`config.mk`:
```
export PLATFORM = ihp-sg13g2
export DESIGN_NAME = step_sequencer
export DESIGN_NICKNAME = d
export VERILOG_FILES = /design/src/rtl/step_seq_pkg.sv /design/src/rtl/step_timer.sv /design/src/rtl/step_sequencer.sv
export SDC_FILE = /design/constraint.sdc
export NUM_CORES = 1
export LEC_CHECK = 0
export BUFFER_PORTS_ARGS = -buffer_cell sg13g2_buf_2
export CORE_UTILIZATION = 49
export DETAILED_ROUTE_END_ITERATION = 12
export PLACE_DENSITY = 0.83
export SLEW_MARGIN = 5
export SYNTH_ARGS = -nofsm -noshare
export SYNTH_HDL_FRONTEND = slang
export SYNTH_SLANG_ARGS = --single-unit
```
`constraint.sdc`:
```
create_clock -name clk -period 6.6 [get_ports clk]
set_input_delay 1.65 -clock clk [delete_from_list [all_inputs] [get_ports clk]]
set_output_delay 1.65 -clock clk [all_outputs]
set_load 0.01 [all_outputs]
```
`src/rtl/step_seq_pkg.sv`:
```
// Shared definitions for the step/dir pulse sequencer: FSM state encoding
// and the minimum step high time the bridge edge detector can resolve.
package step_seq_pkg;

  typedef enum logic [2:0] {
    IDLE   = 3'd0,
    SETUP  = 3'd1,
    HIGH   = 3'd2,
    LOW    = 3'd3,
    FINISH = 3'd4
  } seq_state_e;

  localparam int unsigned MIN_PULSE_WIDTH = 2;

endpackage

```
`src/rtl/step_timer.sv`:
```
// Loadable down-counter shared by the SETUP, HIGH and LOW phases.
// The count parks at zero and zero_flag marks the last cycle of a phase.
module step_timer #(
  parameter int unsigned WIDTH = 32
) (
  input  logic             clk,
  input  logic             reset,
  input  logic             load,
  input  logic [WIDTH-1:0] load_value,
  output logic             zero_flag
);

  logic [WIDTH-1:0] cnt_r;

  // Phase countdown: load wins, otherwise decrement until zero and hold
  always_ff @(posedge clk or posedge reset) begin
    if (reset) begin
      cnt_r <= {WIDTH{1'b0}};
    end else if (load) begin
      cnt_r <= load_value;
    end else if (cnt_r != {WIDTH{1'b0}}) begin
      cnt_r <= cnt_r - {{(WIDTH-1){1'b0}}, 1'b1};
    end else begin
      cnt_r <= cnt_r;
    end
  end

  assign zero_flag = (cnt_r == {WIDTH{1'b0}});

endmodule

```
`src/rtl/step_sequencer.sv`:
```
// Command-driven step/dir/enable scheduler for the H-bridge microstep driver.
// Optional bridge idle power-down is built when STEP_SEQ_IDLE_OFF_EN is defined.
module step_sequencer
  import step_seq_pkg::*;
#(
  parameter int unsigned COUNT_BITS  = 32,
  parameter int unsigned PERIOD_BITS = 32,
  parameter int unsigned PULSE_WIDTH = 4,
  parameter int unsigned DIR_SETUP   = 16,
  parameter int unsigned IDLE_BITS   = 24
) (
  input  logic                   clk,
  input  logic                   reset,
  input  logic                   cmd_valid,
  output logic                   cmd_ready,
  input  logic                   cmd_dir,
  input  logic [COUNT_BITS-1:0]  cmd_steps,
  input  logic [PERIOD_BITS-1:0] cmd_period,
  input  logic                   abort,
  output logic                   step,
  output logic                   dir,
  output logic                   enable,
  output logic                   busy,
  output logic [COUNT_BITS-1:0]  steps_remaining,
  output logic                   done,
  output logic                   aborted
`ifdef STEP_SEQ_IDLE_OFF_EN
  ,
  input  logic [IDLE_BITS-1:0]   idle_timeout
`endif
);

  // An out-of-range pulse width is clamped so the bridge still sees the edge
  localparam int unsigned HIGH_CYCLES = (PULSE_WIDTH < MIN_PULSE_WIDTH) ? MIN_PULSE_WIDTH : PULSE_WIDTH;
  localparam logic [PERIOD_BITS-1:0] MIN_PERIOD = PERIOD_BITS'(2 * HIGH_CYCLES);
  localparam logic [PERIOD_BITS-1:0] HIGH_LOAD  = PERIOD_BITS'(HIGH_CYCLES - 1);
  localparam logic [PERIOD_BITS-1:0] SETUP_LOAD = PERIOD_BITS'(DIR_SETUP - 1);
  localparam logic [PERIOD_BITS-1:0] LOW_ADJ    = PERIOD_BITS'(HIGH_CYCLES + 1);
  localparam logic [COUNT_BITS-1:0]  ZERO_STEPS = {COUNT_BITS{1'b0}};
  localparam logic [COUNT_BITS-1:0]  ONE_STEP   = {{(COUNT_BITS-1){1'b0}}, 1'b1};

  seq_state_e              state_r, state_nxt_s;
  logic                    accept_s, setup_need_s, rise_s, abort_end_s, idle_hit_s;
  logic                    tmr_load_s, tmr_zero_s;
  logic [PERIOD_BITS-1:0]  tmr_val_s, eff_s, low_load_r;
  logic                    abort_pend_r, step_r, dir_r, enable_r, busy_r, done_r, aborted_r;
  logic [COUNT_BITS-1:0]   rem_r;

  assign cmd_ready    = (state_r == IDLE) && !abort;
  assign accept_s     = cmd_valid && cmd_ready;
  assign setup_need_s = !enable_r || (cmd_dir != dir_r);
  assign eff_s        = (cmd_period < MIN_PERIOD) ? MIN_PERIOD : cmd_period;
  assign rise_s       = (state_nxt_s == HIGH) && (state_r != HIGH);

  step_timer #(.WIDTH(PERIOD_BITS)) u_timer (
    .clk        (clk),
    .reset      (reset),
    .load       (tmr_load_s),
    .load_value (tmr_val_s),
    .zero_flag  (tmr_zero_s)
  );

  // FSM state register
  always_ff @(posedge clk or posedge reset) begin
    if (reset) begin
      state_r <= IDLE;
    end else begin
      state_r <= state_nxt_s;
    end
  end

  // Next state and phase timer loads
  always_comb begin
    state_nxt_s = state_r;
    tmr_load_s  = 1'b0;
    tmr_val_s   = HIGH_LOAD;
    abort_end_s = 1'b0;
    case (state_r)
      IDLE: begin
        if (accept_s) begin
          if (cmd_steps == ZERO_STEPS) begin
            state_nxt_s = FINISH;
          end else if (setup_need_s) begin
            state_nxt_s = SETUP;
            tmr_load_s  = 1'b1;
            tmr_val_s   = SETUP_LOAD;
          end else begin
            state_nxt_s = HIGH;
            tmr_load_s  = 1'b1;
          end
        end else begin
          state_nxt_s = IDLE;
        end
      end
      SETUP: begin
        if (abort) begin
          state_nxt_s = FINISH;
          abort_end_s = 1'b1;
        end else if (tmr_zero_s) begin
          state_nxt_s = HIGH;
          tmr_load_s  = 1'b1;
        end else begin
          state_nxt_s = SETUP;
        end
      end
      HIGH: begin
        // An abort seen mid-pulse only takes effect once the pulse is complete
        if (tmr_zero_s) begin
          if (abort || abort_pend_r) begin
            state_nxt_s = FINISH;
            abort_end_s = 1'b1;
          end else begin
            state_nxt_s = LOW;
            tmr_load_s  = 1'b1;
            tmr_val_s   = low_load_r;
          end
        end else begin
          state_nxt_s = HIGH;
        end
      end
      LOW: begin
        if (abort) begin
          state_nxt_s = FINISH;
          abort_end_s = 1'b1;
        end else if (tmr_zero_s) begin
          if (rem_r != ZERO_STEPS) begin
            state_nxt_s = HIGH;
            tmr_load_s  = 1'b1;
          end else begin
            state_nxt_s = FINISH;
          end
        end else begin
          state_nxt_s = LOW;
        end
      end
      FINISH: begin
        state_nxt_s = IDLE;
      end
      default: begin
        state_nxt_s = IDLE;
      end
    endcase
  end

  // Registered bridge/status outputs and per-move latches
  always_ff @(posedge clk or posedge reset) begin
    if (reset) begin
      step_r       <= 1'b0;
      busy_r       <= 1'b0;
      done_r       <= 1'b0;
      aborted_r    <= 1'b0;
      abort_pend_r <= 1'b0;
      low_load_r   <= {PERIOD_BITS{1'b0}};
    end else begin
      step_r       <= (state_nxt_s == HIGH);
      busy_r       <= (state_nxt_s != IDLE);
      done_r       <= (state_nxt_s == FINISH);
      aborted_r    <= (state_nxt_s == FINISH) && abort_end_s;
      abort_pend_r <= (state_r == HIGH) && (state_nxt_s == HIGH) && (abort || abort_pend_r);
      low_load_r   <= accept_s ? (eff_s - LOW_ADJ) : low_load_r;
    end
  end

  // Remaining pulse count, decremented on each rising step edge
  always_ff @(posedge clk or posedge reset) begin
    if (reset) begin
      rem_r <= ZERO_STEPS;
    end else if (accept_s) begin
      rem_r <= (state_nxt_s == HIGH) ? (cmd_steps - ONE_STEP) : cmd_steps;
    end else if (rise_s) begin
      rem_r <= rem_r - ONE_STEP;
    end else begin
      rem_r <= rem_r;
    end
  end

  // Direction and bridge enable, changed only by a non-empty move or power-down
  always_ff @(posedge clk or posedge reset) begin
    if (reset) begin
      dir_r    <= 1'b0;
      enable_r <= 1'b0;
    end else if (accept_s && (cmd_steps != ZERO_STEPS)) begin
      dir_r    <= cmd_dir;
      enable_r <= 1'b1;
    end else if (idle_hit_s) begin
      dir_r    <= dir_r;
      enable_r <= 1'b0;
    end else begin
      dir_r    <= dir_r;
      enable_r <= enable_r;
    end
  end

`ifdef STEP_SEQ_IDLE_OFF_EN
  logic [IDLE_BITS-1:0] idle_cnt_r;
  logic                 idle_arm_s;

  assign idle_arm_s = (state_r == IDLE) && enable_r && (idle_timeout != {IDLE_BITS{1'b0}});
  assign idle_hit_s = idle_arm_s &&
                      (({1'b0, idle_cnt_r} + {{IDLE_BITS{1'b0}}, 1'b1}) >= {1'b0, idle_timeout});

  // Idle cycle counter for bridge power-down
  always_ff @(posedge clk or posedge reset) begin
    if (reset) begin
      idle_cnt_r <= {IDLE_BITS{1'b0}};
    end else if (accept_s || idle_hit_s) begin
      idle_cnt_r <= {IDLE_BITS{1'b0}};
    end else if (idle_arm_s) begin
      idle_cnt_r <= idle_cnt_r + {{(IDLE_BITS-1){1'b0}}, 1'b1};
    end else begin
      idle_cnt_r <= idle_cnt_r;
    end
  end
`else
  assign idle_hit_s = 1'b0;
`endif

  assign step            = step_r;
  assign dir             = dir_r;
  assign enable          = enable_r;
  assign busy            = busy_r;
  assign steps_remaining = rem_r;
  assign done            = done_r;
  assign aborted         = aborted_r;

endmodule

```
==> results of run 1 <==
==> flip-flops by register name, summed over array words and instances (netlist names) <==
register / cells
step: 1
dir: 1
steps_remaining: 32
enable: 1
busy: 1
u_timer.cnt_r: 32
done: 1
state_r: 2
low_load_r: 32
abort_pend_r: 1
aborted: 1
==> cell type report <==
type / instances / area [sq um] / share of cell area
timing repair buffer: 161 / 1360 / 0.101
inverter: 18 / 98.0 / 0.00726
multi-input combinational: 554 / 6100 / 0.452
sequential: 105 / 5140 / 0.381
clock buffer: 17 / 749 / 0.0555
clock inverter: 7 / 38.1 / 0.00282
==> cell usage in the layout (no fill, tap or decap), types with 3 or more instances in the layout <==
master	instances
xnor2_1	52
xor2_1	53
nand2b_1	9
or4_1	13
dfrbpq_1	105
nor2_1	39
nand3_1	7
or3_1	9
nor2b_1	14
nand4_1	12
a21o_1	11
and2_1	8
mux2_1	26
nand3b_1	11
nor4_1	28
a221oi_1	3
buf_2	107
o21ai_1	72
nand2_1	70
nor3_1	62
or2_1	14
and3_1	3
a21oi_1	12
a22oi_1	7
nor4_2	10
buf_1	54
buf_16	16
inv_1	25
nor3_2	3
==> power by group through the flow <==
stage | Sequential (W) | Combinational, W | Clock [W]
after floorplan | 0.00137 | 0.000397 | 0
after global placement | 0.00138 | 0.000589 | 0
after detailed placement | 0.00138 | 0.000605 | 0
after CTS | 0.00138 | 0.000611 | 0.000558
after global routing | 0.00140 | 0.000673 | 0.000582
final | 0.00138 | 0.000608 | 0.000551
==> stage by stage <==
stage	cell area, sq um	setup WS [ns]	hold slack (ns)	power (W)	utilization
after floorplan	11800	2.85	0.262	0.00177	-
after global placement	12700	2.67	0.270	0.00197	0.544
after detailed placement	12700	2.60	0.273	0.00199	0.544
after CTS	13500	2.64	0.286	0.00255	0.577
after global routing	13500	2.59	0.305	0.00266	0.577
final	13500	2.66	0.282	0.00254	0.577
==> routing by layer <==
layer   GRT usage  vias to the layer above  part of all wire
Metal1          -                     2867                 -
Metal2      0.233                     2481              0.54
Metal3      0.134                      155              0.42
Metal4          0                        2             0.035
Metal5          0                        -           0.00021
==> logic make-up after synthesis <==
kind of cell / Yosys count / synth area share
buffers and inverters: 62 / 0.0447
AO/OA/AOI/OAI: 105 / 0.0868
XOR/XNOR: 105 / 0.129
multiplexers: 26 / 0.0401
AND/OR/NAND/NOR: 318 / 0.262
flip-flops: 105 / 0.437
==> worst max-delay path by stage <==
stage / startpoint / end / slack, ns / cells past startpoint
final: abort / cmd_ready / 2.66 / 3
after global routing: abort / cmd_ready / 2.59 / 3
after CTS: abort / cmd_ready / 2.64 / 3
after detailed placement: abort / steps_remaining[16] / 2.60 / 12
after global placement: abort / cmd_ready / 2.67 / 3
after floorplan: abort / cmd_ready / 2.85 / 2
==> critical path, cell delays in order <==
cell    delay, ns
buf_2        0.10
nor4_1       0.36
buf_2        0.18
==> flow_metrics.env, run 1 <==
export IMPL_reg2reg_slack_ns=3.73
export IMPL_cts_buffer_depth=2
export IMPL_fill_cells=1240
export IMPL_io_buffers=107
export IMPL_rsz0062_at_grt="no"
export IMPL_clock_tree_root_cell="buf_8"
export IMPL_clk_latency_ns=0.30
export IMPL_whs_endpoint="low_load_r[8]"
export IMPL_report_final_slew_viol_count=0
export IMPL_initial_core_util=0.504
export IMPL_taps=0
export IMPL_final_nets=926
export IMPL_cp_arrival_ns=2.29
export IMPL_cp_data_required_time_ns=4.95
export IMPL_holdPathStages=2
export IMPL_antenna_found_initial=0
export IMPL_ant_nets=0
export IMPL_cts_buffers=17
export IMPL_yosysTopAreaCell="dfrbpq_1"
export IMPL_vias=5505
export IMPL_fmax_mhz=254
export IMPL_die_h_um=190
export IMPL_dr_pass1_iters=4
export IMPL_crit_path_end_kind="output pin"
export IMPL_path_class="primary input to output pin"
export IMPL_ys_seq_area_frac=0.437
export IMPL_pwr_share_comb=0.240
export IMPL_yosys_top_cells_count="dfrbpq_1, o21ai_1, nand2_1, nor3_1, xor2_1"
export IMPL_core_sq_um=23400
export IMPL_power_density_nw_per_um2=188
export IMPL_avgSynthCellArea_sq_um=16.3
export IMPL_p_seq_frac=0.543
export IMPL_synth_most_common_cell="dfrbpq_1"
export IMPL_drc=0
export IMPL_p_switching_w=0.000647
export IMPL_hp_class="flip-flop to flip-flop"
export IMPL_synth_seq_cells=105
export IMPL_setup_viol_count_final=0
export IMPL_cp_start_kind="primary input"
export IMPL_syn_num_nets=790
export IMPL_dp_hpwl_um=19400
export IMPL_drive_gt1_frac=0.165
export IMPL_grt_pass1_wl_um=37400
export IMPL_yosysWarnings=1
export IMPL_critical_path_max_fanout=8
export IMPL_r2r_cells=12
export IMPL_drv_fanout=1
export IMPL_dr_wl_metal4_um=833
export IMPL_dp_cells=838
export IMPL_gp_congestion=0.536
export IMPL_drtIter0Drc=345
export IMPL_cts_tree="done"
export IMPL_fin_skew_ns=0.0118
export IMPL_hold_buffers=0
export IMPL_grt_max_degree=17
export IMPL_avgRoutedWirePerCell_um=27.8
export IMPL_synthCells=721
export IMPL_synth_flop_cell="dfrbpq_1"
export IMPL_status="complete, but fails checks"
export IMPL_clk_pin_slew_worst_paths_ns=0.03
export IMPL_synth_top_area_share=0.437
export IMPL_fin_crit_ns=3.94
export IMPL_crit_reg2reg_launch="u_timer.cnt_r[0]"
export IMPL_syn_to_final_growth_pct=14.6
export IMPL_period_share=0.597
export IMPL_die_x_um=190
export IMPL_detail_route_vias_per_cell=6.39
export IMPL_power_share_clock=0.217
export IMPL_ir_worst_vdd_mv=3.13
export IMPL_final_hold_viol_count=0
export IMPL_maxSlewHeadroom=0.808
export IMPL_cts_setup_buffers=0
export IMPL_grt_overflow=0
export IMPL_internal_power_w=0.00189
export IMPL_worst_slew_pin_slew_ns=0.482
export IMPL_grt_pass1_vias=5602
export IMPL_routed_wl_um=23900
export IMPL_n_antenna_cell=0
export IMPL_cts_htree_levels=4
export IMPL_yosys_top_cells_area="dfrbpq_1, xor2_1, xnor2_1"
export IMPL_synth_area_sq_um=11800
export IMPL_hold_start="low_load_r[8]"
export IMPL_worstReg2RegEnd="steps_remaining[16]"
export IMPL_leakage_nw=698
export IMPL_fp_row_count=40
export IMPL_cts_sinks=105
export IMPL_wl_metal3_um=10100
export IMPL_grt_use_total=0.0891
export IMPL_cap_violations=0
export IMPL_p_sw_frac=0.255
export IMPL_violations="max-fanout violations"
export IMPL_dieArea_sq_um=36100
export IMPL_tns_ns=0
export IMPL_final_cells=862
export IMPL_cts_resized_gates=0
export IMPL_io_pins=108
export IMPL_synth_cell_types=34
export IMPL_metal2_length_um=13000
Power figures use the tool's default switching activity.
==> run 2: changes to the inputs <==
- clock period: 6.6 -> 3.8 ns (I/O delays scaled with it)
==> flow_metrics.env, run 2 (synthesis results as in run 1) <==
export IMPL_top_layer="Metal5"
export IMPL_fin_skew_ns=0.00787
export IMPL_violations="max-fanout violations"
export IMPL_final_common_cell="buf_2"
export IMPL_grt_pass1_wl_um=37300
export IMPL_cts_tree="done"
export IMPL_initial_core_util=0.504
export IMPL_path_class="primary input to flip-flop"
export IMPL_drive_gt1_frac=0.165
export IMPL_grt_overflow=0
export IMPL_cts_htree_levels=4
export IMPL_worst_slew_pin_slew_ns=0.466
export IMPL_crit_path_end_kind="flip-flop"
export IMPL_io_pins=108
export IMPL_wl_metal3_um=9820
export IMPL_grt_max_degree=17
export IMPL_power_share_clock=0.217
export IMPL_gp_congestion=0.539
export IMPL_cts_buffers=17
export IMPL_internal_power_w=0.00328
export IMPL_hp_class="flip-flop to flip-flop"
export IMPL_fmax_mhz=323
export IMPL_crit_reg2reg_launch="u_timer.cnt_r[0]"
export IMPL_setup_viol_count_final=0
export IMPL_finish_utilization=0.577
export IMPL_avgRoutedWirePerCell_um=27.6
export IMPL_clock_tree_root_cell="buf_8"
export IMPL_p_sw_frac=0.254
export IMPL_fp_row_count=40
export IMPL_cts_buffer_depth=2
export IMPL_fin_hold_ws_ns=0.279
export IMPL_metal2_length_um=13000
export IMPL_dr_wl_metal4_um=805
export IMPL_cp_start_kind="primary input"
export IMPL_rsz0062_at_grt="no"
export IMPL_power_density_nw_per_um2=326
export IMPL_vias=5578
export IMPL_period_share=0.814
export IMPL_syn_to_final_growth_pct=14.5
export IMPL_clk_latency_ns=0.30
export IMPL_routed_wl_um=23800
export IMPL_io_buffers=107
export IMPL_drc=0
export IMPL_cap_violations=0
export IMPL_ant_nets=0
export IMPL_leakage_nw=693
export IMPL_pwr_share_comb=0.239
export IMPL_status="complete, but fails checks"
export IMPL_clk_pin_slew_worst_paths_ns=0.03
export IMPL_drv_fanout=1
export IMPL_tns_ns=0
export IMPL_grt_use_total=0.0887
export IMPL_dr_pass1_iters=6
export IMPL_maxSlewHeadroom=0.814
export IMPL_cts_setup_buffers=0
export IMPL_critical_path_max_fanout=8
export IMPL_die_h_um=190
export IMPL_reg2reg_slack_ns=1.29
export IMPL_final_nets=924
export IMPL_core_sq_um=23400
export IMPL_ir_worst_vdd_mv=4.69
export IMPL_critPathCapture="steps_remaining[16]"
export IMPL_r2r_cells=11
export IMPL_grt_pass1_vias=5565
export IMPL_cp_data_required_time_ns=3.98
export IMPL_taps=0
export IMPL_die_x_um=190
export IMPL_report_final_slew_viol_count=0
export IMPL_final_hold_viol_count=0
export IMPL_final_cell_mix="buf_2, dfrbpq_1, o21ai_1, nand2_1, nor3_1"
export IMPL_hold_buffers=0
export IMPL_cts_resized_gates=0
export IMPL_detail_route_vias_per_cell=6.49
export IMPL_dieArea_sq_um=36100
export IMPL_cp_arrival_ns=3.27
export IMPL_cts_sinks=105
export IMPL_drtIter0Drc=342
export IMPL_antenna_found_initial=0
export IMPL_fin_crit_ns=3.09
export IMPL_crit_start="cmd_steps[7]"
export IMPL_final_cells=860
export IMPL_finalInstanceArea_sq_um=13500
export IMPL_worstReg2RegEnd="steps_remaining[19]"
export IMPL_n_antenna_cell=0
export IMPL_dpl_instance_area_sq_um=12700
export IMPL_p_seq_frac=0.544
export IMPL_p_switching_w=0.00112
export IMPL_dp_cells=836
export IMPL_dp_hpwl_um=19200
## run 2: changes by cell type in the layout (fill, tap and decap cells not counted), sizes merged
cell	change
buf	-2
## run 2: metal layers
metal	up-vias	global-route usage
Metal1	2880	-
Metal3	148	0.131
Metal4	10	0.000124
Metal2	2540	0.233
Metal5	-	0.00194
## run 2: worst min-delay path by stage
stage,from,to,slack [ns],cells after the start
finish,low_load_r[5],u_timer.cnt_r[5],0.28,2
floorplan,low_load_r[16],low_load_r[16],0.26,2
detailed placement,low_load_r[5],u_timer.cnt_r[5],0.27,2
CTS,low_load_r[5],u_timer.cnt_r[5],0.28,2
global route,low_load_r[5],u_timer.cnt_r[5],0.30,2
global placement,low_load_r[5],u_timer.cnt_r[5],0.27,2
## run 2: power by group through the flow
stage	sequential (W)	clock, W	combinational [W]
3_3_place_gp	0.00239	0	0.00102
5_1_grt	0.00243	0.00100	0.00117
3_5_place_dp	0.00241	0	0.00105
2_1_floorplan	0.00238	0	0.000689
6_report	0.00239	0.000955	0.00105
4_1_cts	0.00239	0.000962	0.00106
## run 2: final cells by class
type / count / area, sq um
clock inverters: 7 / 38.1
repair buffers: 159 / 1350
clock buffers: 17 / 749
multi-input cells: 554 / 6100
flip-flops and latches: 105 / 5140
inverters: 18 / 98.0
fillers: 1268 / 9890
## run 2: critical path, stage by stage
cell,delay (ns)
buf_2,0.08
nor4_1,0.27
and3_1,0.21
nand3_1,0.16
o21ai_1,0.39
buf_1,0.23
nand4_1,0.44
nor4_1,0.28
xor2_1,0.16
mux2_1,0.10
## run 2: metrics by stage
step	total power (W)	setup slack (ns)
after floorplan	0.00307	0.837
after global placement	0.00342	0.727
after detailed placement	0.00345	0.534
after CTS	0.00442	0.801
after global routing	0.00460	0.568
final	0.00440	0.707
==> run 3: changes to the inputs <==
- clock period: 3.8 -> 2.9 ns (I/O delays scaled with it)
==> flow_metrics.env, run 3 (synthesis results as in run 1) <==
export IMPL_cp_data_required_time_ns=3.08
export IMPL_grt_pass1_wl_um=37300
export IMPL_cts_buffers=17
export IMPL_antenna_found_initial=0
export IMPL_whs_endpoint="u_timer.cnt_r[28]"
export IMPL_io_buffers=107
export IMPL_grt_pass1_vias=5607
export IMPL_cp_arrival_ns=2.71
export IMPL_ant_nets=0
export IMPL_finalInstanceArea_sq_um=13600
export IMPL_r2r_cells=10
export IMPL_status="complete, but fails checks"
export IMPL_dr_pass1_iters=4
export IMPL_path_cells="buf_2, nor4_1, nand3_1, o21ai_1, nand3_1, buf_1, nor4_1, xor2_1, mux2_1"
export IMPL_grt_overflow=0
export IMPL_violations="max-fanout violations"
export IMPL_die_x_um=190
export IMPL_grt_use_total=0.0888
export IMPL_fmax_mhz=394
export IMPL_worstReg2RegEnd="steps_remaining[2]"
export IMPL_fin_skew_ns=0.00580
export IMPL_io_pins=108
export IMPL_drtIter0Drc=344
export IMPL_cts_resized_gates=0
export IMPL_die_h_um=190
export IMPL_report_final_slew_viol_count=0
export IMPL_critical_path_top_delay_family="simple AND/OR/NAND/NOR gates"
export IMPL_drive_gt1_frac=0.167
export IMPL_final_common_cell="buf_2"
export IMPL_dieArea_sq_um=36100
export IMPL_taps=0
export IMPL_worst_slew_pin_slew_ns=0.487
export IMPL_drv_fanout=1
export IMPL_internal_power_w=0.00432
export IMPL_multi_input_comb_area_sq_um=6100
export IMPL_p_seq_frac=0.540
export IMPL_maxSlewHeadroom=0.806
export IMPL_routed_wl_um=23700
export IMPL_syn_to_final_growth_pct=15.6
export IMPL_fp_row_count=40
export IMPL_final_hold_viol_count=0
export IMPL_reg2reg_slack_ns=0.42
export IMPL_fill_cells=1258
export IMPL_hold_buffers=0
export IMPL_cap_violations=0
export IMPL_fin_crit_ns=2.54
export IMPL_p_switching_w=0.00147
export IMPL_grt_max_degree=17
export IMPL_finish_utilization=0.582
export IMPL_detail_route_vias_per_cell=6.45
export IMPL_holdPathStages=2
export IMPL_gp_congestion=0.537
export IMPL_clock_tree_root_cell="buf_8"
export IMPL_cts_tree="done"
export IMPL_leakage_nw=689
export IMPL_cts_htree_levels=4
export IMPL_cp_start_kind="primary input"
export IMPL_n_antenna_cell=0
export IMPL_critical_path_max_fanout=8
export IMPL_crit_reg2reg_launch="u_timer.cnt_r[0]"
export IMPL_initial_core_util=0.504
export IMPL_clk_latency_ns=0.30
export IMPL_dp_hpwl_um=19000
export IMPL_cts_buffer_depth=2
export IMPL_ir_worst_vdd_mv=3.31
export IMPL_final_cell_mix="buf_2, dfrbpq_1, o21ai_1, nand2_1"
export IMPL_power_share_clock=0.216
export IMPL_p_sw_frac=0.254
export IMPL_clk_pin_slew_worst_paths_ns=0.03
export IMPL_setup_viol_count_final=0
export IMPL_avgRoutedWirePerCell_um=27.1
export IMPL_crit_buf_inv=2
export IMPL_dpl_instance_area_sq_um=12800
export IMPL_slowest_delay_ns=0.42
export IMPL_period_share=0.875
export IMPL_cts_setup_buffers=0
export IMPL_final_nets=938
export IMPL_hold_start="low_load_r[28]"
export IMPL_hp_class="flip-flop to flip-flop"
export IMPL_cts_sinks=105
export IMPL_tns_ns=0
export IMPL_worst_path_max_delay_cell="nor4_1"
export IMPL_crit_path_end_kind="flip-flop"
export IMPL_drc=0
export IMPL_seq_area_sq_um=5140
export IMPL_path_class="primary input to flip-flop"
export IMPL_pwr_share_comb=0.244
export IMPL_power_density_nw_per_um2=426
export IMPL_rsz0062_at_grt="no"
export IMPL_core_sq_um=23400
export IMPL_vias=5634
run 3: stage by stage:
| stage | hold slack, ns | setup WS [ns] | instances | power [W] |
|---|---|---|---|---|
| after global routing | 0.296 | 0.187 | 874 | 0.00606 |
| after global placement | 0.270 | 0.300 | 850 | 0.00450 |
| final | 0.283 | 0.363 | 874 | 0.00580 |
| after floorplan | 0.262 | 0.162 | 721 | 0.00402 |
| after CTS | 0.282 | 0.418 | 874 | 0.00582 |
| after detailed placement | 0.273 | 0.148 | 850 | 0.00455 |
run 3: worst max path at each step:
stage / start / endpoint / slack [ns] / cells past startpoint
final: cmd_steps[12] / steps_remaining[2] / 0.36 / 9
after global routing: cmd_steps[7] / steps_remaining[30] / 0.19 / 11
after floorplan: reset / abort_pend_r / 0.16 / 1
after CTS: cmd_steps[7] / steps_remaining[2] / 0.42 / 10
after global placement: cmd_steps[7] / steps_remaining[28] / 0.30 / 11
after detailed placement: cmd_steps[7] / steps_remaining[30] / 0.15 / 11
run 3: worst register-to-register path, stage by stage, from the launching register on:
cell	delay (ns)
dfrbpq_1	0.23
nor4_2	0.30
nand4_1	0.28
nor3_2	0.29
or3_2	0.21
buf_1	0.18
nand3_1	0.17
buf_1	0.21
nor4_1	0.22
xor2_1	0.17
mux2_1	0.12
run 3: cell type report:
cell class,count,area share
multi-input cells,554,0.449
flip-flops and latches,105,0.378
repair buffers,173,0.108
clock buffers,17,0.0551
inverters,18,0.00720
clock inverters,7,0.00280
run 3: per-layer routing:
metal	wire (um)	GRT usage
Metal3	9850	0.132
Metal5	0	0
Metal2	13000	0.235
Metal4	894	0
run 3: power groups by stage:
stage,Sequential (W),Clock (W),Combinational (W)
3_3_place_gp,0.00313,0,0.00137
3_5_place_dp,0.00314,0,0.00141
4_1_cts,0.00313,0.00127,0.00142
6_report,0.00313,0.00125,0.00141
5_1_grt,0.00318,0.00132,0.00156
2_1_floorplan,0.00312,0,0.000902
